This design was run with modified .lib files in place of the original ASAP7 PDK's. Gate delays, capacitances and power were changed (see the excerpt below), so these are not the results of the original ASAP7. The PDK's .lef, .gds and wire RC files are unchanged.

File: config.mk
export PLATFORM = asap7
export DESIGN_NAME = uart_mmio
export DESIGN_NICKNAME = d
export VERILOG_FILES = /design/src/rtl/uart_mmio.sv
export SDC_FILE = /design/constraint.sdc
export NUM_CORES = 1
export LEC_CHECK = 0
export BUFFER_PORTS_ARGS = -buffer_cell BUFx3_ASAP7_75t_R
export CAP_MARGIN = 10
export CORE_UTILIZATION = 57
export CORNER = TC
export DETAILED_ROUTE_END_ITERATION = 8
export PLACE_DENSITY = 0.82
export SLEW_MARGIN = 20
export SYNTH_ARGS = -nofsm -noshare
export SYNTH_HDL_FRONTEND = slang
export SYNTH_SLANG_ARGS = --single-unit
export TC_NLDM_LIB_FILES = /design/modified/asap7sc7p5t_AO_RVT_TT_nldm_211120.lib /design/modified/asap7sc7p5t_INVBUF_RVT_TT_nldm_220122.lib /design/modified/asap7sc7p5t_OA_RVT_TT_nldm_211120.lib /design/modified/asap7sc7p5t_SIMPLE_RVT_TT_nldm_211120.lib /design/modified/asap7sc7p5t_SEQ_RVT_TT_nldm_220123.lib
File: constraint.sdc
# times in ps, capacitances in fF
create_clock -name CLK -period 320 [get_ports CLK]
set_input_delay 0 -clock CLK [delete_from_list [all_inputs] [get_ports CLK]]
set_output_delay 0 -clock CLK [all_outputs]
set_load 1 [all_outputs]
File: src/rtl/uart_mmio.sv
// Memory-mapped UART controller: decodes CPU data/status accesses, queues stores in a TX FIFO
// and drives the rdn/wrn strobe handshake toward the external UART chip on Ram1Data[7:0].
module uart_mmio #(
  parameter logic [15:0] ADDR_DATA  = 16'hBF00,
  parameter logic [15:0] ADDR_STAT  = 16'hBF01,
  parameter int          FIFO_DEPTH = 4,
  parameter int          STROBE_CYC = 2,
  parameter int          SETUP_CYC  = 1
) (
  input  logic        CLK,
  input  logic        RST,
  input  logic        req_i,
  input  logic [15:0] addr_i,
  input  logic [15:0] wdata_i,
  input  logic        isread_i,
  input  logic        iswrite_i,
  output logic [15:0] rdata_o,
  output logic        busy_o,
  input  logic        data_ready_i,
  input  logic        tbre_i,
  input  logic        tsre_i,
  output logic        rdn_o,
  output logic        wrn_o,
  output logic [7:0]  bus_o,
  output logic        bus_oe_o,
  input  logic [7:0]  bus_i
);

  localparam int AW = $clog2(FIFO_DEPTH);
  localparam int CW = 8;

  typedef enum logic [2:0] {
    IDLE, RD_WAIT, RD_STROBE, RD_DONE, WR_SETUP, WR_STROBE, WR_TBRE, WR_TSRE
  } state_t;

  state_t        state_q;
  logic [AW:0]   wrPtr_q, wrPtr_d;
  logic [AW:0]   rdPtr_q, rdPtr_d;
  logic [7:0]    fifoMem_q [FIFO_DEPTH];
  logic [7:0]    rxLatch_q;
  logic [7:0]    bus_q;
  logic          rdn_q, wrn_q, busOe_q;
  logic [CW-1:0] cnt_q;

  logic hitData, hitStat, readPending;
  logic fifoEmpty, fifoFull, push, pop;
  logic unusedWdata;

  assign hitData     = req_i && (addr_i == ADDR_DATA);
  assign hitStat     = req_i && (addr_i == ADDR_STAT);
  assign readPending = hitData && isread_i;
  assign unusedWdata = ^wdata_i[15:8];

  // The extra pointer MSB distinguishes a full FIFO from an empty one.
  assign fifoEmpty = (wrPtr_q == rdPtr_q);
  assign fifoFull  = (wrPtr_q[AW] != rdPtr_q[AW]) && (wrPtr_q[AW-1:0] == rdPtr_q[AW-1:0]);

  assign pop  = (state_q == IDLE) && !readPending && !fifoEmpty;
  assign push = hitData && iswrite_i && (!fifoFull || pop);

  always_comb begin
    wrPtr_d = wrPtr_q;
    rdPtr_d = rdPtr_q;
    if (push) wrPtr_d = wrPtr_q + {{AW{1'b0}}, 1'b1};
    if (pop)  rdPtr_d = rdPtr_q + {{AW{1'b0}}, 1'b1};
  end

  always_ff @(posedge CLK or posedge RST) begin
    if (RST) begin
      wrPtr_q <= '0;
      rdPtr_q <= '0;
    end else begin
      wrPtr_q <= wrPtr_d;
      rdPtr_q <= rdPtr_d;
    end
  end

  // Storage needs no reset; the pointers alone define which entries are live.
  always_ff @(posedge CLK) begin
    if (push) fifoMem_q[wrPtr_q[AW-1:0]] <= wdata_i[7:0];
  end

  always_ff @(posedge CLK or posedge RST) begin
    if (RST) begin
      state_q   <= IDLE;
      rdn_q     <= 1'b1;
      wrn_q     <= 1'b1;
      busOe_q   <= 1'b0;
      bus_q     <= '0;
      rxLatch_q <= '0;
      cnt_q     <= '0;
    end else begin
      case (state_q)
        IDLE: begin
          if (readPending) begin
            state_q <= RD_WAIT;
          end else if (pop) begin
            bus_q   <= fifoMem_q[rdPtr_q[AW-1:0]];
            busOe_q <= 1'b1;
            cnt_q   <= CW'(SETUP_CYC - 1);
            state_q <= WR_SETUP;
          end
        end
        RD_WAIT: begin
          busOe_q <= 1'b0;
          if (data_ready_i) begin
            rdn_q   <= 1'b0;
            cnt_q   <= CW'(STROBE_CYC - 1);
            state_q <= RD_STROBE;
          end
        end
        RD_STROBE: begin
          if (cnt_q == '0) begin
            rxLatch_q <= bus_i;
            rdn_q     <= 1'b1;
            state_q   <= RD_DONE;
          end else begin
            cnt_q <= cnt_q - CW'(1);
          end
        end
        RD_DONE: state_q <= IDLE;
        WR_SETUP: begin
          if (cnt_q == '0) begin
            wrn_q   <= 1'b0;
            cnt_q   <= CW'(STROBE_CYC - 1);
            state_q <= WR_STROBE;
          end else begin
            cnt_q <= cnt_q - CW'(1);
          end
        end
        WR_STROBE: begin
          if (cnt_q == '0) begin
            wrn_q   <= 1'b1;
            busOe_q <= 1'b0;
            state_q <= WR_TBRE;
          end else begin
            cnt_q <= cnt_q - CW'(1);
          end
        end
        WR_TBRE: if (tbre_i) state_q <= WR_TSRE;
        WR_TSRE: if (tsre_i) state_q <= IDLE;
        default: state_q <= IDLE;
      endcase
    end
  end

  assign rdn_o    = rdn_q;
  assign wrn_o    = wrn_q;
  assign bus_o    = bus_q;
  assign bus_oe_o = busOe_q;

  assign busy_o = (hitData && iswrite_i && fifoFull && !pop) ||
                  (readPending && (state_q != RD_DONE));

  always_comb begin
    rdata_o = '0;
    if (hitStat && isread_i)
      rdata_o = {14'b0, data_ready_i, ~fifoFull};
    else if (readPending && (state_q == RD_DONE))
      rdata_o = {8'b0, rxLatch_q};
  end

endmodule

File: asap7_excerpts/config.mk
# Excerpt of asap7/config.mk
# The design's config.mk overrides what is set with ?=.
export DONT_USE_CELLS          = *x1p*_ASAP7* *xp*_ASAP7*
export DONT_USE_CELLS          += SDF* ICG*
export MIN_ROUTING_LAYER       ?= M2
export MIN_CLK_ROUTING_LAYER   ?= M4
export MAX_ROUTING_LAYER       ?= M7
File: asap7_excerpts/tech.lef
# Excerpt of asap7/lef/asap7_tech_1x_201209.lef
LAYER M2
  TYPE ROUTING ;
  DIRECTION HORIZONTAL ;
  WIDTH 0.018 ;
  PITCH 0.045 0.036 ;
END M2
LAYER M3
  TYPE ROUTING ;
  DIRECTION VERTICAL ;
  PITCH 0.036 ;
  WIDTH 0.018 ;
END M3
LAYER M4
  TYPE ROUTING ;
  DIRECTION HORIZONTAL ;
  PITCH 0.048 ;
  WIDTH 0.024 ;
END M4
LAYER M5
  TYPE ROUTING ;
  DIRECTION VERTICAL ;
  PITCH 0.048 ;
  WIDTH 0.024 ;
END M5
LAYER M6
  TYPE ROUTING ;
  DIRECTION HORIZONTAL ;
  PITCH 0.064 ;
  WIDTH 0.032 ;
END M6
LAYER M7
  TYPE ROUTING ;
  DIRECTION VERTICAL ;
  PITCH 0.064 ;
  WIDTH 0.032 ;
  TYPE ROUTING ;
  DIRECTION VERTICAL ;
END M7
# Excerpt of asap7/lef/asap7sc7p5t_28_R_1x_220121a.lef
SITE asap7sc7p5t
  CLASS CORE ;
  SIZE 0.054 BY 0.270 ;
END asap7sc7p5t
File: asap7_excerpts/setRC.tcl
# Excerpt of asap7/setRC.tcl
# Resistance in kohm and capacitance in fF, per um of wire. Final timing uses extracted values instead.
set_layer_rc -layer M2 -resistance 4.62311E-02 -capacitance 1.84542E-01
set_layer_rc -layer M3 -resistance 3.63251E-02 -capacitance 1.53955E-01
set_layer_rc -layer M4 -resistance 2.03083E-02 -capacitance 1.89434E-01
set_layer_rc -layer M5 -resistance 1.93005E-02 -capacitance 1.71593E-01
set_layer_rc -layer M6 -resistance 1.18619E-02 -capacitance 1.76146E-01
set_layer_rc -layer M7 -resistance 1.25311E-02 -capacitance 1.47030E-01
set_wire_rc -signal -resistance 3.23151E-02 -capacitance 1.73323E-01
set_wire_rc -clock -resistance 5.13971E-02 -capacitance 1.44549E-01
File: asap7_excerpts/modified/cells.lib
/* modified .lib (not the original values) */
/* An excerpt, not the whole library; the values are the modified ones that the flow read. It holds,
   for a selection of cell families, the type with the most instances after synthesis of run 1. It
   also covers part of the worst setup path after layout of run 1. Some of that path's arcs have
   their delay table, with only the index points near the path's slews and loads. Of an arc's
   conditions, only those that set its delay on the path are kept. Further tables are examples, with
   their first few index points only. All files have the units and conditions of the first.
   Everything else is left out. */
/* /design/modified/asap7sc7p5t_AO_RVT_TT_nldm_211120.lib (modified) */
library (asap7sc7p5t_AO_RVT_TT_nldm_211120) {
  delay_model : table_lookup;
  capacitive_load_unit (1,ff);
  leakage_power_unit : "1pW";
  time_unit : "1ps";
  voltage_unit : "1V";
  nom_voltage : 0.7;
  lu_table_template (delay_template_7x7_x1) {
    variable_1 : input_net_transition;
    variable_2 : total_output_net_capacitance;
  }
  power_lut_template (power_template_7x7_x1) {
    variable_1 : input_transition_time;
    variable_2 : total_output_net_capacitance;
  }
  cell (AO21x1_ASAP7_75t_R) {
    area : 0.08748;
    leakage_power () {
      value : 81.2931;
    }
    pin (Y) {
      direction : output;
      function : "(A1 * A2) + (B)";
      timing () {
        related_pin : "A2";
        timing_sense : positive_unate;
        timing_type : combinational;
        cell_fall (delay_template_7x7_x1) {
          index_1 ("5, 10");
          index_2 ("0.72, 1.44");
          values ( \
            "23.6241, 27.3948", \
            "25.4011, 29.1763" \
          );
        }
      }
      internal_power () {
        related_pin : "B";
        when : "(!A1 * !A2)";
        rise_power (power_template_7x7_x1) {
          index_1 ("5, 10");
          index_2 ("0.72, 1.44, 2.88");
          values ( \
            "0.114211, 0.118792, 0.122543", \
            "0.109511, 0.113833, 0.117721" \
          );
        }
      }
    }
    pin (A1) {
      direction : input;
      capacitance : 0.405898;
    }
    pin (A2) {
      direction : input;
      capacitance : 0.416115;
    }
    pin (B) {
      direction : input;
      capacitance : 0.416638;
    }
  }
}
/* /design/modified/asap7sc7p5t_INVBUF_RVT_TT_nldm_220122.lib (modified) */
library (asap7sc7p5t_INVBUF_RVT_TT_nldm_211120) {
  lu_table_template (delay_template_7x7_x1) {
    variable_1 : input_net_transition;
    variable_2 : total_output_net_capacitance;
  }
  cell (BUFx2_ASAP7_75t_R) {
    area : 0.0729;
    leakage_power () {
      value : 124.148;
    }
    pin (Y) {
      direction : output;
      function : "A";
    }
    pin (A) {
      direction : input;
      capacitance : 0.432766;
    }
  }
  cell (BUFx3_ASAP7_75t_R) {
    area : 0.08748;
    pin (Y) {
      direction : output;
      function : "A";
      timing () {
        related_pin : "A";
        timing_sense : positive_unate;
        timing_type : combinational;
        cell_fall (delay_template_7x7_x1) {
          index_1 ("10, 20, 40");
          index_2 ("1.44, 2.88");
          values ( \
            "24.0161, 26.942", \
            "28.8495, 31.7497", \
            "36.9795, 40.0305" \
          );
        }
      }
    }
    pin (A) {
      direction : input;
      capacitance : 0.509968;
    }
  }
  cell (INVx1_ASAP7_75t_R) {
    area : 0.04374;
    leakage_power () {
      value : 39.3923;
    }
    pin (Y) {
      direction : output;
      function : "!A";
      timing () {
        related_pin : "A";
        timing_sense : negative_unate;
        timing_type : combinational;
        cell_rise (delay_template_7x7_x1) {
          index_1 ("5, 10, 20");
          index_2 ("0.72, 1.44");
          values ( \
            "7.32158, 10.4317", \
            "9.22132, 12.3129", \
            "12.2888, 16.1847" \
          );
        }
      }
    }
    pin (A) {
      direction : input;
      capacitance : 0.657124;
    }
  }
}
/* /design/modified/asap7sc7p5t_OA_RVT_TT_nldm_211120.lib (modified) */
library (asap7sc7p5t_OA_RVT_TT_nldm_211120) {
  lu_table_template (delay_template_7x7_x1) {
    variable_1 : input_net_transition;
    variable_2 : total_output_net_capacitance;
  }
  cell (OA211x2_ASAP7_75t_R) {
    area : 0.11664;
    pin (Y) {
      direction : output;
      function : "(A1 * B * C) + (A2 * B * C)";
      timing () {
        related_pin : "B";
        timing_sense : positive_unate;
        timing_type : combinational;
        when : "(A1 * A2 * C)";
        cell_fall (delay_template_7x7_x1) {
          index_1 ("10, 20");
          index_2 ("1.44, 2.88");
          values ( \
            "39.7822, 44.1483", \
            "43.3467, 47.6917" \
          );
        }
      }
    }
    pin (A1) {
      direction : input;
      capacitance : 0.47833;
    }
    pin (A2) {
      direction : input;
      capacitance : 0.50657;
    }
    pin (B) {
      direction : input;
      capacitance : 0.385936;
    }
    pin (C) {
      direction : input;
      capacitance : 0.396365;
    }
  }
  cell (OA21x2_ASAP7_75t_R) {
    area : 0.10206;
    leakage_power () {
      value : 188.491;
    }
    pin (Y) {
      direction : output;
      function : "(A1 * B) + (A2 * B)";
    }
    pin (A1) {
      direction : input;
      capacitance : 0.54359;
    }
    pin (A2) {
      direction : input;
      capacitance : 0.573193;
    }
    pin (B) {
      direction : input;
      capacitance : 0.561201;
    }
  }
}
/* /design/modified/asap7sc7p5t_SIMPLE_RVT_TT_nldm_211120.lib (modified) */
library (asap7sc7p5t_SIMPLE_RVT_TT_nldm_211120) {
  lu_table_template (delay_template_7x7_x1) {
    variable_1 : input_net_transition;
    variable_2 : total_output_net_capacitance;
  }
  power_lut_template (power_template_7x7_x1) {
    variable_1 : input_transition_time;
    variable_2 : total_output_net_capacitance;
  }
  cell (AND2x2_ASAP7_75t_R) {
    area : 0.08748;
    leakage_power () {
      value : 103.352;
    }
    pin (Y) {
      direction : output;
      function : "(A * B)";
      timing () {
        related_pin : "B";
        timing_sense : positive_unate;
        timing_type : combinational;
        cell_fall (delay_template_7x7_x1) {
          index_1 ("5, 10, 20");
          index_2 ("1.44, 2.88");
          values ( \
            "17.1068, 19.8919", \
            "18.6281, 21.4286", \
            "21.9352, 24.7175" \
          );
        }
      }
    }
    pin (A) {
      direction : input;
      capacitance : 0.347995;
    }
    pin (B) {
      direction : input;
      capacitance : 0.378952;
    }
  }
  cell (NAND2x1_ASAP7_75t_R) {
    area : 0.08748;
    leakage_power () {
      value : 67.5143;
    }
    pin (Y) {
      direction : output;
      function : "(!A) + (!B)";
      timing () {
        related_pin : "A";
        timing_sense : negative_unate;
        timing_type : combinational;
        cell_rise (delay_template_7x7_x1) {
          index_1 ("5, 10");
          index_2 ("0.72, 1.44");
          values ( \
            "7.67905, 9.87256", \
            "8.94845, 11.214" \
          );
        }
      }
    }
    pin (A) {
      direction : input;
      capacitance : 0.940674;
    }
    pin (B) {
      direction : input;
      capacitance : 0.940814;
    }
  }
  cell (NOR2x1_ASAP7_75t_R) {
    area : 0.08748;
    leakage_power () {
      value : 42.6727;
    }
    pin (Y) {
      direction : output;
      function : "(!A * !B)";
      internal_power () {
        related_pin : "B";
        rise_power (power_template_7x7_x1) {
          index_1 ("5, 10");
          index_2 ("0.72, 1.44");
          values ( \
            "0.184746, 0.188366", \
            "0.178889, 0.18446" \
          );
        }
      }
    }
    pin (A) {
      direction : input;
      capacitance : 1.04141;
    }
    pin (B) {
      direction : input;
      capacitance : 1.05787;
    }
  }
  cell (NOR3x2_ASAP7_75t_R) {
    area : 0.2916;
    pin (Y) {
      direction : output;
      function : "(!A * !B * !C)";
      timing () {
        related_pin : "C";
        timing_sense : negative_unate;
        timing_type : combinational;
        cell_fall (delay_template_7x7_x1) {
          index_1 ("20, 40");
          index_2 ("1.44, 2.88");
          values ( \
            "13.7829, 15.9278", \
            "18.5872, 21.1884" \
          );
        }
      }
    }
    pin (A) {
      direction : input;
      capacitance : 2.76936;
    }
    pin (B) {
      direction : input;
      capacitance : 2.70831;
    }
    pin (C) {
      direction : input;
      capacitance : 2.49837;
    }
  }
  cell (OR2x2_ASAP7_75t_R) {
    area : 0.08748;
    leakage_power () {
      value : 82.6023;
    }
    pin (Y) {
      direction : output;
      function : "(A) + (B)";
    }
    pin (A) {
      direction : input;
      capacitance : 0.374971;
    }
    pin (B) {
      direction : input;
      capacitance : 0.385365;
    }
  }
  cell (OR3x1_ASAP7_75t_R) {
    area : 0.08748;
    pin (Y) {
      direction : output;
      function : "(A) + (B) + (C)";
      timing () {
        related_pin : "C";
        timing_sense : positive_unate;
        timing_type : combinational;
        cell_fall (delay_template_7x7_x1) {
          index_1 ("5, 10, 20");
          index_2 ("0.72, 1.44");
          values ( \
            "23.4869, 26.49", \
            "24.4222, 27.4435", \
            "26.1765, 29.1936" \
          );
        }
      }
    }
    pin (A) {
      direction : input;
      capacitance : 0.437717;
    }
    pin (B) {
      direction : input;
      capacitance : 0.409266;
    }
    pin (C) {
      direction : input;
      capacitance : 0.409478;
    }
  }
  cell (TIEHIx1_ASAP7_75t_R) {
    area : 0.04374;
    leakage_power () {
      value : 0.543636;
    }
    pin (H) {
      direction : output;
      function : "1";
    }
  }
  cell (XNOR2x2_ASAP7_75t_R) {
    area : 0.16038;
    leakage_power () {
      value : 151.384;
    }
    pin (Y) {
      direction : output;
      function : "(A * B) + (!A * !B)";
    }
    pin (A) {
      direction : input;
      capacitance : 0.855936;
    }
    pin (B) {
      direction : input;
      capacitance : 0.827506;
    }
  }
  cell (XOR2x2_ASAP7_75t_R) {
    area : 0.16038;
    pin (Y) {
      direction : output;
      function : "(A * !B) + (!A * B)";
      timing () {
        related_pin : "B";
        timing_sense : negative_unate;
        timing_type : combinational;
        when : "A";
        cell_rise (delay_template_7x7_x1) {
          index_1 ("10, 20, 40");
          index_2 ("2.88, 5.76");
          values ( \
            "38.4462, 45.001", \
            "41.9448, 48.5191", \
            "47.9463, 54.5164" \
          );
        }
      }
    }
    pin (A) {
      direction : input;
      capacitance : 0.810337;
    }
    pin (B) {
      direction : input;
      capacitance : 0.855387;
    }
  }
}
/* /design/modified/asap7sc7p5t_SEQ_RVT_TT_nldm_220123.lib (modified) */
library (asap7sc7p5t_SEQ_RVT_TT_nldm_220123) {
  lu_table_template (delay_template_7x7) {
    variable_1 : input_net_transition;
    variable_2 : total_output_net_capacitance;
  }
  power_lut_template (passive_power_template_7x1) {
    variable_1 : input_transition_time;
  }
  cell (DFFASRHQNx1_ASAP7_75t_R) {
    area : 0.37908;
    leakage_power () {
      value : 196.217;
    }
    pin (QN) {
      direction : output;
      function : "IQN";
      timing () {
        related_pin : "CLK";
        timing_sense : non_unate;
        timing_type : rising_edge;
        cell_fall (delay_template_7x7) {
          index_1 ("40, 80");
          index_2 ("0.72, 1.44, 2.88");
          values ( \
            "49.8041, 54.4167, 61.5994", \
            "56.2813, 60.9091, 68.0938" \
          );
        }
      }
    }
    pin (CLK) {
      direction : input;
      capacitance : 0.388835;
      internal_power () {
        when : "(!D * !RESETN * !SETN * !QN)";
        rise_power (passive_power_template_7x1) {
          index_1 ("5, 10, 20");
          values ( \
            "0.304396, 0.301083, 0.29552" \
          );
        }
      }
    }
    pin (D) {
      direction : input;
      capacitance : 0.47181;
    }
    pin (RESETN) {
      direction : input;
      capacitance : 0.621424;
    }
    pin (SETN) {
      direction : input;
      capacitance : 0.906738;
    }
    ff (IQN,IQNN) {
      clear : "!SETN";
      clocked_on : "CLK";
      next_state : "!D";
      preset : "!RESETN";
    }
  }
}
The following results are with the modified .lib, not the original.
# Use of the excerpt's cells after synthesis of run 1

Cells by type:

| library cell                  | count | area of all instances (um^2) |
|---|---|---|
| AO21x1                        | 54    | 4.724 |
| BUFx2                         | 38    | 2.770 |
| DFFASRHQNx1                   | 36    | 13.647 |
| NOR2x1                        | 34    | 2.974 |
| INVx1                         | 31    | 1.356 |
| OA21x2                        | 29    | 2.960 |
| NAND2x1                       | 29    | 2.537 |
| AND2x2                        | 24    | 2.100 |
| BUFx3                         | 9     | 0.787 |
| OR2x2                         | 9     | 0.787 |
| XNOR2x2                       | 7     | 1.123 |
| OR3x1                         | 6     | 0.525 |
| XOR2x2                        | 3     | 0.481 |
| OA211x2                       | 2     | 0.233 |
| NOR3x2                        | 1     | 0.292 |
| TIEHIx1                       | 1     | 0.044 |
| types not in the excerpt (24) | 115   | 19.537 |
| all cells                     | 428   | 56.877 |

# Cell delays on the worst setup path of the routed design of run 1

With extracted wires. A load is pins plus wire; the timer also models wire resistance, so a delay can differ from the table's value at that load.

Path kind: register -> output
Clock arrival at the launching flip-flop: 80.3 ps

Arcs:

| library cell | arc       | transitions  | wire delay to the input (ps) | input slew (ps) | load (fF) | cell delay (ps) | output arrival (ps) |
|---|---|---|---|---|---|---|---|
| DFFASRHQNx1  | CLK to QN | rise to fall | 0.0                          | 41.3            | 1.60      | 55.4            | 135.7 |
| XOR2x2       | B to Y    | fall to rise | 0.1                          | 22.9            | 3.56      | 44.3            | 180.0 |
| NOR3x2       | C to Y    | rise to fall | 0.3                          | 22.3            | 1.18      | 13.9            | 194.2 |
| AND2x2       | B to Y    | fall to fall | 0.1                          | 13.6            | 1.07      | 19.1            | 213.4 |
| OR3x1        | C to Y    | fall to fall | 0.1                          | 7.8             | 0.50      | 23.1            | 236.6 |
| AO21x1       | A2 to Y   | fall to fall | 0.0                          | 8.7             | 0.55      | 24.1            | 260.6 |
| OA211x2      | B to Y    | fall to fall | 0.0                          | 11.2            | 0.92      | 38.6            | 299.3 |
| BUFx3        | A to Y    | fall to fall | 0.1                          | 14.6            | 1.13      | 25.6            | 325.0 |

Data arrival time: 325.1 ps
Required time: 320.0 ps
Path slack: -5.1 ps

The following results are with the modified .lib, not the original.
==> results.py, run 1 <==
metrics = {
    "worst_setup_path": {
        "worstSetupPathType": "reg -> out",
        "cp_num_buf_inv": 1,
        "path_delay_family": "compound AO/OA/AOI/OAI gates",
        "crit_fanout": 2,
        "critical_path.cell_chain": "XOR2x2, NOR3x2, AND2x2, OR3x1, AO21x1, OA211x2, BUFx3",
        "cp.required_ps": 320,
        "arrival_ps": 325,
        "cp-end-kind": "output pin",
        "cp-start-kind": "flip-flop",
        "critical_path.max_stage_delay_ps": 55,
        "cp_slowest_cell": "DFFASRHQNx1",
    },
    "synthesis": {
        "synth_warnings": 1,
        "synthTopCellsByArea": "DFFASRHQNx1, DFFHQNx1, AO21x1",
        "synth.yosys.seq_area_share_pct": 40.4,
        "synth_common_cells": "AO21x1, BUFx2, DFFASRHQNx1, NOR2x1, DFFHQNx1",
        "synth_most_common_cell": "AO21x1",
        "largest_area_contributor_in_the_synthesized_netlist": "DFFASRHQNx1",
        "synth_cells": 428,
        "synth_async_sr_flop_share_pct": 52.9,
        "avgSynthCellArea_um2": 0.133,
        "synth_top_cell_area_share_pct": 24.0,
        "synthFlopType": "DFFASRHQNx1",
        "synth.lib_cells_used.distinct": 40,
        "synth_seq_cells": 68,
        "synthesis.area_um2": 56.9,
    },
    "global_routing": {
        "all_layer_global_routing_usage_pct": 8.82,
        "grt_pass1_vias": 3894,
        "grt_start_max_net_pins": 19,
        "overflow": 0,
        "grt_pass1_wl_um": 1720,
    },
    "power": {
        "power.switching_mw": 0.346,
        "p_leak_nw": 44.7,
        "powerDensity_nw_per_um2": 14700,
        "max_vdd_drop_mv": 5.85,
        "sequentialPowerShare_pct": 40.8,
        "power.switching_fraction_pct": 34.4,
        "p_int_mw": 0.658,
        "pwr-share-clk_pct": 14.0,
        "p_comb_share_pct": 45.3,
    },
    "clock_tree": {
        "tritoncts.num_buffers": 9,
        "tritoncts_num_sinks": 68,
        "clock_slew_seen_by_the_registers_of_the_worst_setup_and_hold_paths_ps": 41,
        "tritoncts": "done",
        "htree_num_levels": 3,
        "root_buffer": "BUFx2",
        "clk_latency_ps": 82,
        "clock_path_buffers": 2,
    },
    "status": {
        "run_status": "complete, but fails checks",
        "failed_checks": "setup timing",
    },
    "placement": {
        "hpwl_um": 704,
        "dpl_worst_slack_ps": 19.3,
        "area_after_detailed_placement_um2": 60.8,
        "dp_cell_count": 547,
        "place.gp.congestion": 0.546,
        "port_buffers": 59,
    },
    "timing": {
        "setup_viols_final": 1,
        "clock-skew-final_ps": 8.01,
        "fin_ws_ps": -5.11,
        "fin_tns_setup_ps": -5.11,
        "rsz0062_at_grt": "yes",
        "drv_slew": 0,
        "timing.max_slew.rel_slack_pct": 51.6,
        "clock.fmax_mhz": 3080,
        "finalWorstPathRequiredPeriod_ps": 325,
        "finalHoldViolations": 0,
        "worstMarginPinSlew_ps": 155,
        "period_share_pct": 102,
    },
    "detailed_routing": {
        "routed-via-count": 4028,
        "wl_per_cell_um": 1.61,
        "drtIter0Drc": 84,
        "routed_wl_um": 1030,
        "avgViaCountPerCell": 6.29,
        "drtPass1Iterations": 2,
        "drt.antenna.violating_nets": 0,
        "detail_route.drc_violations": 0,
    },
    "flow_run": {
        "max_cap_viol_count": 0,
    },
    "cells_and_area": {
        "final-instance-count-excl-fill": 640,
        "filler_cell_count": 490,
        "final-seq-area_um2": 23.0,
        "multiInputGateArea_um2": 26.3,
        "post-route-cell-area_um2": 68.1,
        "flow.area_growth_from_synthesis_pct": 19.8,
        "fin_util_pct": 70.6,
        "proportion_of_layout_cells_with_a_drive_suffix_above_1_pct": 43.0,
        "diodes": 0,
        "layout.nets": 611,
    },
    "floorplan": {
        "floorplan.io_pins": 76,
        "placementRows": 36,
        "die-width_um": 12.0,
        "die_area_um2": 144,
        "initial_core_util_pct": 58.9,
        "core_area_um2": 96.6,
        "die_y_um": 12.0,
    },
    "hold_path": {
        "holdCritPathClass": "in -> reg",
    },
}
## logic make-up (layout without fill, tap and decap cells)
| group | Yosys count | in the layout | share of synthesized area, % |
|---|---|---|---|
| XOR/XNOR | 10 | 10 | 2.82 |
| AND/OR/NAND/NOR | 146 | 146 | 24.3 |
| flip-flops | 68 | 68 | 40.4 |
| AO/OA/AOI/OAI | 108 | 108 | 19.1 |
| other | 2 | 44 | 0.154 |
| buffers and inverters | 94 | 192 | 13.3 |
## per-stage QoR
step           power [mW]  hold WS, ps
2_1_floorplan       0.809         14.1
3_3_place_gp        0.823         34.0
3_5_place_dp        0.829         34.2
4_1_cts             0.997        0.109
5_1_grt              1.04        0.610
6_report             1.00         5.12
## layout by cell type, fill, tap and decap left out, drive strengths merged
| cell | synthesis | layout |
|---|---|---|
| DFFASRHQN | 36 | 36 |
| AO22 | 2 | 2 |
| DFFHQN | 32 | 32 |
| TIELO | 1 | 8 |
| AO221 | 1 | 1 |
| NOR3 | 2 | 2 |
| OR3 | 6 | 6 |
| NAND3 | 3 | 3 |
| XNOR2 | 7 | 7 |
| XOR2 | 3 | 3 |
| AND2 | 25 | 25 |
| OR2 | 9 | 9 |
| OAI22 | 2 | 2 |
| AND3 | 16 | 16 |
| OR4 | 7 | 7 |
| BUF | 63 | 156 |
| OAI21 | 4 | 4 |
| AOI21 | 10 | 10 |
| NAND2 | 30 | 30 |
| OA21 | 29 | 29 |
| OA211 | 2 | 2 |
| TIEHI | 1 | 36 |
| OA22 | 1 | 1 |
| OR5 | 3 | 3 |
| AND5 | 3 | 3 |
| AO31 | 1 | 1 |
| INV | 31 | 36 |
| AO21 | 54 | 54 |
| NOR2 | 34 | 34 |
| AO32 | 2 | 2 |
| AND4 | 8 | 8 |
## metal layers
layer | GRT usage, % | up-vias | wire length [um]
M7 | 0 | - | 0
M6 | 0 | 0 | 0
M5 | 3.37 | 0 | 39
M4 | 2.80 | 46 | 93
M3 | 17.5 | 227 | 504
M2 | 19.5 | 2142 | 396
M1 | - | 1613 | -
## worst register-to-register path, delay by kind of cell, from the launching register on
family	cells	stage delay, ps
AO/OA/AOI/OAI	2	43
XOR/XNOR	1	44
buffers and inverters	2	54
flip-flops	1	55
AND/OR/NAND/NOR	3	107
## worst paths after layout
kind,startpoint,end,slack (ps),depth (start not counted)
setup / recovery,wrPtr_q[0]$_DFFE_PP0P_,busy_o,-5,7
hold / removal,addr_i[6],wrPtr_q[0]$_DFFE_PP0P_,5,5
min in group asynchronous,RST,bus_o[5]$_DFFE_PP0P_,5,4
setup reg to reg,wrPtr_q[0]$_DFFE_PP0P_,fifoMem_q[3][4]$_DFFE_PP_,6,8
max in group asynchronous,RST,wrPtr_q[0]$_DFFE_PP0P_,208,5
hold reg to reg,cnt_q[7]$_DFFE_PP0P_,cnt_q[7]$_DFFE_PP0P_,45,1
## layout make-up
cell class	instances	share of cell area (%)
Multi-Input combinational cell	264	38.6
Sequential cell	68	33.7
Inverter	31	1.99
Clock buffer	11	1.75
Tap cell	72	3.08
Timing Repair Buffer	145	17.5
Clock inverter	5	0.556
Tie cell	44	2.82
## what timing repair did
item | in CTS | in global routing
resized for setup | 1 | 3
setup buffers | 8 | 0
setup endpoints to repair | 9 | 4
pin swaps | 3 | 2
hold endpoints to repair | 66 | 10
hold buffers | 60 | 9
## sequential cells by signal, indices dropped and copies added (netlist names)
signal     flops
wrPtr_q        3
bus_oe_o       1
rxLatch_q      8
rdPtr_q        3
rdn_o          1
cnt_q          8
bus_o          8
state_q        3
fifoMem_q     32
wrn_o          1
## power by group through the flow
| stage | clock, mW | sequential (mW) | combinational (mW) |
|---|---|---|---|
| after global placement | 0 | 0.427 | 0.396 |
| after CTS | 0.141 | 0.408 | 0.448 |
| after detailed placement | 0 | 0.428 | 0.401 |
| after global routing | 0.149 | 0.413 | 0.478 |
| final | 0.140 | 0.409 | 0.454 |
| after floorplan | 0 | 0.410 | 0.400 |
(Power assumes the default switching activity.)
==> run 2: changes to the inputs <==
Settings changed: CORE_MARGIN set to 2, CORE_UTILIZATION 57 to 61, CTS_CLUSTER_SIZE set to 28, PLACE_DENSITY 0.82 to 0.87.
Clock period 320 ps to 400 ps, I/O delays scaled along.
The following results are with the modified .lib, not the original.
==> run 2 against run 1 <==
Compared with the run above: the run now ends clean; design area decreased by 3.1%; clock power decreased by 37%; cell count decreased by 2.8%; flip-flop and latch count unchanged; core utilization increased by 2.5 points; clock-buffer cell count unchanged; sequential share of layout area increased by 1.1 points; non-clock buffer count decreased by 16; setup slack improved by 47 ps; sequential power decreased by 17%; highest routed layer unchanged.
==> results.py, run 2 (synthesized netlist as in run 1, its figures left out) <==
metrics = {
    "power": {
        "pwr-share-clk_pct": 11.5,
        "power.total_mw": 0.760,
        "p_comb_share_pct": 43.9,
        "p_leak_nw": 41.7,
        "sequentialPowerShare_pct": 44.6,
        "power.switching_mw": 0.266,
        "power.switching_fraction_pct": 35.0,
        "max_vdd_drop_mv": 4.34,
        "powerDensity_nw_per_um2": 11500,
        "p_int_mw": 0.493,
    },
    "worst_setup_path": {
        "worstSetupPathType": "reg -> out",
        "arrival_ps": 358,
        "cp.required_ps": 400,
        "crit_fanout": 10,
        "cp-end-kind": "output pin",
        "cp-start-kind": "flip-flop",
    },
    "cells_and_area": {
        "layout.nets": 595,
        "proportion_of_layout_cells_with_a_drive_suffix_above_1_pct": 40.9,
        "final-instance-count-excl-fill": 622,
        "post-route-cell-area_um2": 66.0,
        "most-common-layout-cells": "BUFx2, BUFx3, AO21x1, DFFASRHQNx1, TIEHIx1",
        "commonest_non_fill_non_tap_cell_in_the_layout": "BUFx2",
        "fin_util_pct": 73.1,
        "flow.area_growth_from_synthesis_pct": 16.1,
        "diodes": 0,
        "max_reg_flops": 32,
        "filler_cell_count": 444,
    },
    "detailed_routing": {
        "avgViaCountPerCell": 6.46,
        "wirelength_m2_um": 370,
        "routed_wl_um": 1070,
        "detailroute.wirelength.m3_um": 519,
        "drt.antenna.violating_nets": 0,
        "m4_wirelength_um": 138,
        "drtIter0Drc": 96,
        "drtPass1Iterations": 4,
        "detail_route.drc_violations": 0,
        "routed-via-count": 4019,
        "top_sig_layer": "M5",
        "wl_per_cell_um": 1.73,
    },
    "placement": {
        "dp_cell_count": 539,
        "port_buffers": 59,
        "hpwl_um": 762,
        "dpl_worst_slack_ps": 88.8,
        "place.gp.congestion": 0.570,
        "area_after_detailed_placement_um2": 60.0,
    },
    "timing": {
        "period_share_pct": 89.5,
        "timing.max_slew.rel_slack_pct": 31.2,
        "fin_tns_setup_ps": 0,
        "rsz0062_at_grt": "no",
        "finalWorstPathRequiredPeriod_ps": 358,
        "clock.fmax_mhz": 2790,
        "drv_slew": 0,
        "setup_viols_final": 0,
        "finalHoldViolations": 0,
        "fin_ws_ps": 42.1,
        "clock-skew-final_ps": 8.88,
        "worstMarginPinSlew_ps": 220,
        "timing.hold.ws_ps": 3.42,
    },
    "clock_tree": {
        "clock_path_buffers": 2,
        "tritoncts.num_buffers": 9,
        "tritoncts_num_sinks": 68,
        "tritoncts": "done",
        "clk_latency_ps": 81,
        "clock_slew_seen_by_the_registers_of_the_worst_setup_and_hold_paths_ps": 42,
        "root_buffer": "BUFx2",
        "htree_num_levels": 3,
    },
    "flow_run": {
        "max_cap_viol_count": 0,
    },
    "floorplan": {
        "core_area_um2": 90.3,
        "placementRows": 35,
        "floorplan.io_pins": 76,
        "die_area_um2": 186,
        "initial_core_util_pct": 63.0,
        "die-width_um": 13.7,
        "die_y_um": 13.7,
    },
    "global_routing": {
        "grt_start_max_net_pins": 28,
        "all_layer_global_routing_usage_pct": 7.15,
        "grt_pass1_vias": 3731,
        "grt_pass1_wl_um": 1730,
        "overflow": 0,
    },
    "status": {
        "run_status": "complete, no violations",
    },
    "hold_path": {
        "holdCritPathClass": "in -> async",
    },
}
==> run 2: cell types whose count changed in the layout (fill, tap and decap cells not counted), sizes merged <==
cell	previous run	this run
BUF	156	140
==> run 2: final timing paths <==
path / startpoint / endpoint / slack (ps) / depth (start not counted)
setup / recovery: rdPtr_q[0]$_DFFE_PP0P_ / busy_o / 42 / 7
hold / removal: RST / bus_o[6]$_DFFE_PP0P_ / 3 / 3
setup reg to reg: rdPtr_q[0]$_DFFE_PP0P_ / fifoMem_q[3][4]$_DFFE_PP_ / 62 / 7
hold reg to reg: cnt_q[7]$_DFFE_PP0P_ / cnt_q[7]$_DFFE_PP0P_ / 46 / 1
max in group asynchronous: RST / cnt_q[7]$_DFFE_PP0P_ / 281 / 4
min in group CLK: isread_i / wrPtr_q[0]$_DFFE_PP0P_ / 5 / 5
==> run 2: layer usage <==
metal  vias up  track usage, %
M1        1582               -
M2        2116            14.4
M3         274            14.2
M4          47            3.99
M5           0            2.47
M6           0               0
M7           -               0
==> run 2: worst max-delay path, stage by stage, from the launching register on <==
cell and delay (ps):
DFFASRHQNx1 74, XOR2x2 50, NOR3x2 18, AND2x2 21
OR3x1 23, AO21x1 25, OA211x2 38, BUFx3 26
==> run 2: area by class of cell <==
| class | instances | area, um^2 | area share (%) |
|---|---|---|---|
| tap | 70 | 2.04 | 3.09 |
| clock buffer | 11 | 0.802 | 1.21 |
| multi-input combinational | 264 | 26.3 | 39.8 |
| sequential | 68 | 23.0 | 34.8 |
| timing repair buffer | 129 | 10.3 | 15.6 |
| inverter | 31 | 1.36 | 2.05 |
| tie | 44 | 1.92 | 2.92 |
| clock inverter | 5 | 0.335 | 0.508 |
==> run 2: power by group through the flow <==
stage | logic [mW] | registers, mW | clock network [mW]
finish | 0.333 | 0.339 | 0.0876
global route | 0.351 | 0.342 | 0.0940
CTS | 0.332 | 0.339 | 0.0879
detailed placement | 0.312 | 0.349 | 0
global placement | 0.307 | 0.347 | 0
floorplan | 0.320 | 0.328 | 0
==> run 2: timing repair <==
action,in CTS,in global routing
hold buffers,67,0
endpoints found under the hold margin,76,0
setup buffers,0,0
gates resized for setup,0,0
==> run 3: changes to the inputs <==
Settings changed: CTS_BUF_LIST set to BUFx8_ASAP7_75t_R BUFx16f_ASAP7_75t_R.
The following results are with the modified .lib, not the original.
==> run 3 against run 2 <==
Compared with the run above: wire length shrank 3.0%; worst hold slack improved by 0.57 ps; fmax increased by 5.0%; critical path type unchanged; largest power group unchanged; largest cell class unchanged; register-to-register slack gained 23 ps; core utilization decreased by 1.4 points; first-iteration DRC count down 16%; combinational power shrank 5%; sequential power hardly changed.
==> results.py, run 3 (synthesized netlist as in run 1, its figures left out) <==
metrics = {
    "clock_tree": {
        "cts_setup_buffers": 0,
        "cts_resized": 0,
        "tritoncts_num_sinks": 68,
        "tritoncts.num_buffers": 9,
        "tritoncts": "done",
        "clock_path_buffers": 2,
        "cts_hold_buf": 38,
        "root_buffer": "BUFx8",
        "clk_latency_ps": 68,
        "htree_num_levels": 3,
        "clock_slew_seen_by_the_registers_of_the_worst_setup_and_hold_paths_ps": 19,
    },
    "cells_and_area": {
        "final-instance-count-excl-fill": 593,
        "max_reg_flops": 32,
        "filler_cell_count": 470,
        "multiInputGateArea_um2": 26.3,
        "commonest_non_fill_non_tap_cell_in_the_layout": "BUFx3",
        "flow.area_growth_from_synthesis_pct": 13.9,
        "layout.nets": 566,
        "final-seq-area_um2": 23.0,
        "proportion_of_layout_cells_with_a_drive_suffix_above_1_pct": 37.3,
        "diodes": 0,
        "most-common-layout-cells": "BUFx3, AO21x1, BUFx2, DFFASRHQNx1, TIEHIx1",
    },
    "worst_setup_path": {
        "crit_fanout": 10,
        "worst_r2r_endpoint": "wrPtr_q[2]$_DFFE_PP0P_",
        "reg2reg_setup_slack_ps": 85,
        "worstReg2RegStart": "rdPtr_q[0]$_DFFE_PP0P_",
        "cp-end-kind": "output pin",
        "cp-start-kind": "flip-flop",
        "worstSetupPathType": "reg -> out",
        "cp.required_ps": 400,
        "arrival_ps": 341,
        "timing.reg2reg.worst_path_depth": 5,
    },
    "floorplan": {
        "die_area_um2": 186,
        "core_area_um2": 90.3,
        "die-width_um": 13.7,
        "initial_core_util_pct": 63.0,
        "die_y_um": 13.7,
        "placementRows": 35,
        "floorplan.io_pins": 76,
    },
    "detailed_routing": {
        "detail_route.drc_violations": 0,
        "avgViaCountPerCell": 6.43,
        "wl_per_cell_um": 1.76,
        "drtIter0Drc": 81,
        "drt.antenna.violating_nets": 0,
        "routed-via-count": 3814,
        "routed_wl_um": 1040,
        "drtPass1Iterations": 4,
    },
    "power": {
        "powerDensity_nw_per_um2": 12200,
        "max_vdd_drop_mv": 4.59,
        "p_leak_nw": 40.6,
    },
    "placement": {
        "port_buffers": 59,
        "dpl_worst_slack_ps": 88.8,
        "dp_cell_count": 539,
        "hpwl_um": 762,
        "place.gp.congestion": 0.570,
    },
    "timing": {
        "finalWorstPathRequiredPeriod_ps": 341,
        "rsz0062_at_grt": "no",
        "clock-skew-final_ps": 3.43,
        "setup_viols_final": 0,
        "period_share_pct": 85.2,
        "clock.fmax_mhz": 2930,
        "finalHoldViolations": 0,
        "fin_tns_setup_ps": 0,
        "drv_slew": 0,
        "worstMarginPinSlew_ps": 217,
        "fin_ws_ps": 59.2,
        "timing.max_slew.rel_slack_pct": 32.1,
    },
    "flow_run": {
        "max_cap_viol_count": 0,
    },
    "hold_path": {
        "holdCritPathClass": "in -> reg",
        "min_from": "tbre_i",
        "hold-path-cell-count": 6,
        "worst_hold_path.endpoint": "state_q[0]$_DFFE_PP0P_",
    },
    "status": {
        "run_status": "complete, no violations",
    },
    "global_routing": {
        "overflow": 0,
        "all_layer_global_routing_usage_pct": 6.93,
        "grt_pass1_vias": 3600,
        "grt_start_max_net_pins": 28,
        "grt_pass1_wl_um": 1680,
    },
}
## run 3: changes by cell type in the layout (fill, tap and decap cells not counted)
cell and delta:
BUFx2 -40, BUFx8 +9, INVx1 +2
## run 3: report_power, final
part | switching, mW | internal, mW
sequential | 0.0473 | 0.294
combinational | 0.152 | 0.166
clock | 0.0662 | 0.0626
## run 3: worst max path at each step
stage	to	slack [ps]	from
2_1_floorplan	fifoMem_q[3][5]$_DFFE_PP_	99	rdPtr_q[0]$_DFFE_PP0P_
3_3_place_gp	wrPtr_q[2]$_DFFE_PP0P_	89	rdPtr_q[0]$_DFFE_PP0P_
3_5_place_dp	wrPtr_q[2]$_DFFE_PP0P_	89	rdPtr_q[0]$_DFFE_PP0P_
4_1_cts	busy_o	60	rdPtr_q[0]$_DFFE_PP0P_
5_1_grt	busy_o	51	rdPtr_q[0]$_DFFE_PP0P_
6_report	busy_o	59	rdPtr_q[0]$_DFFE_PP0P_
## run 3: final cells by class
type	instances	share of cell area, %
multi-input combinational	264	40.6
sequential	68	35.5
timing repair buffer	100	12.7
tap	70	3.15
tie	44	2.97
clock buffer	9	2.43
inverter	31	2.09
clock inverter	7	0.653
## run 3: metal layers
| metal | up-vias | GRT usage (%) | wire length, um |
|---|---|---|---|
| M1 | 1524 | - | - |
| M2 | 1995 | 14.0 | 367 |
| M3 | 247 | 13.8 | 499 |
| M4 | 48 | 3.90 | 132 |
| M5 | 0 | 2.30 | 41 |
| M6 | 0 | 0 | 0 |
| M7 | - | 0 | 0 |
## run 3: critical path, stage by stage, from the launching register on
cell,delay [ps]
DFFASRHQNx1,70
XOR2x2,50
NOR3x2,18
AND2x2,21
OR3x1,24
AO21x1,25
OA211x2,38
BUFx3,26
## run 3: per-stage QoR
stage	util, %	instance area [um^2]	hold slack (ps)	power [mW]
floorplan	-	58.7	14.1	0.648
global placement	66.4	60.0	34.0	0.653
detailed placement	66.4	60.0	34.2	0.661
CTS	71.7	64.8	3.33	0.790
global route	71.7	64.8	2.81	0.817
finish	71.7	64.8	3.99	0.789
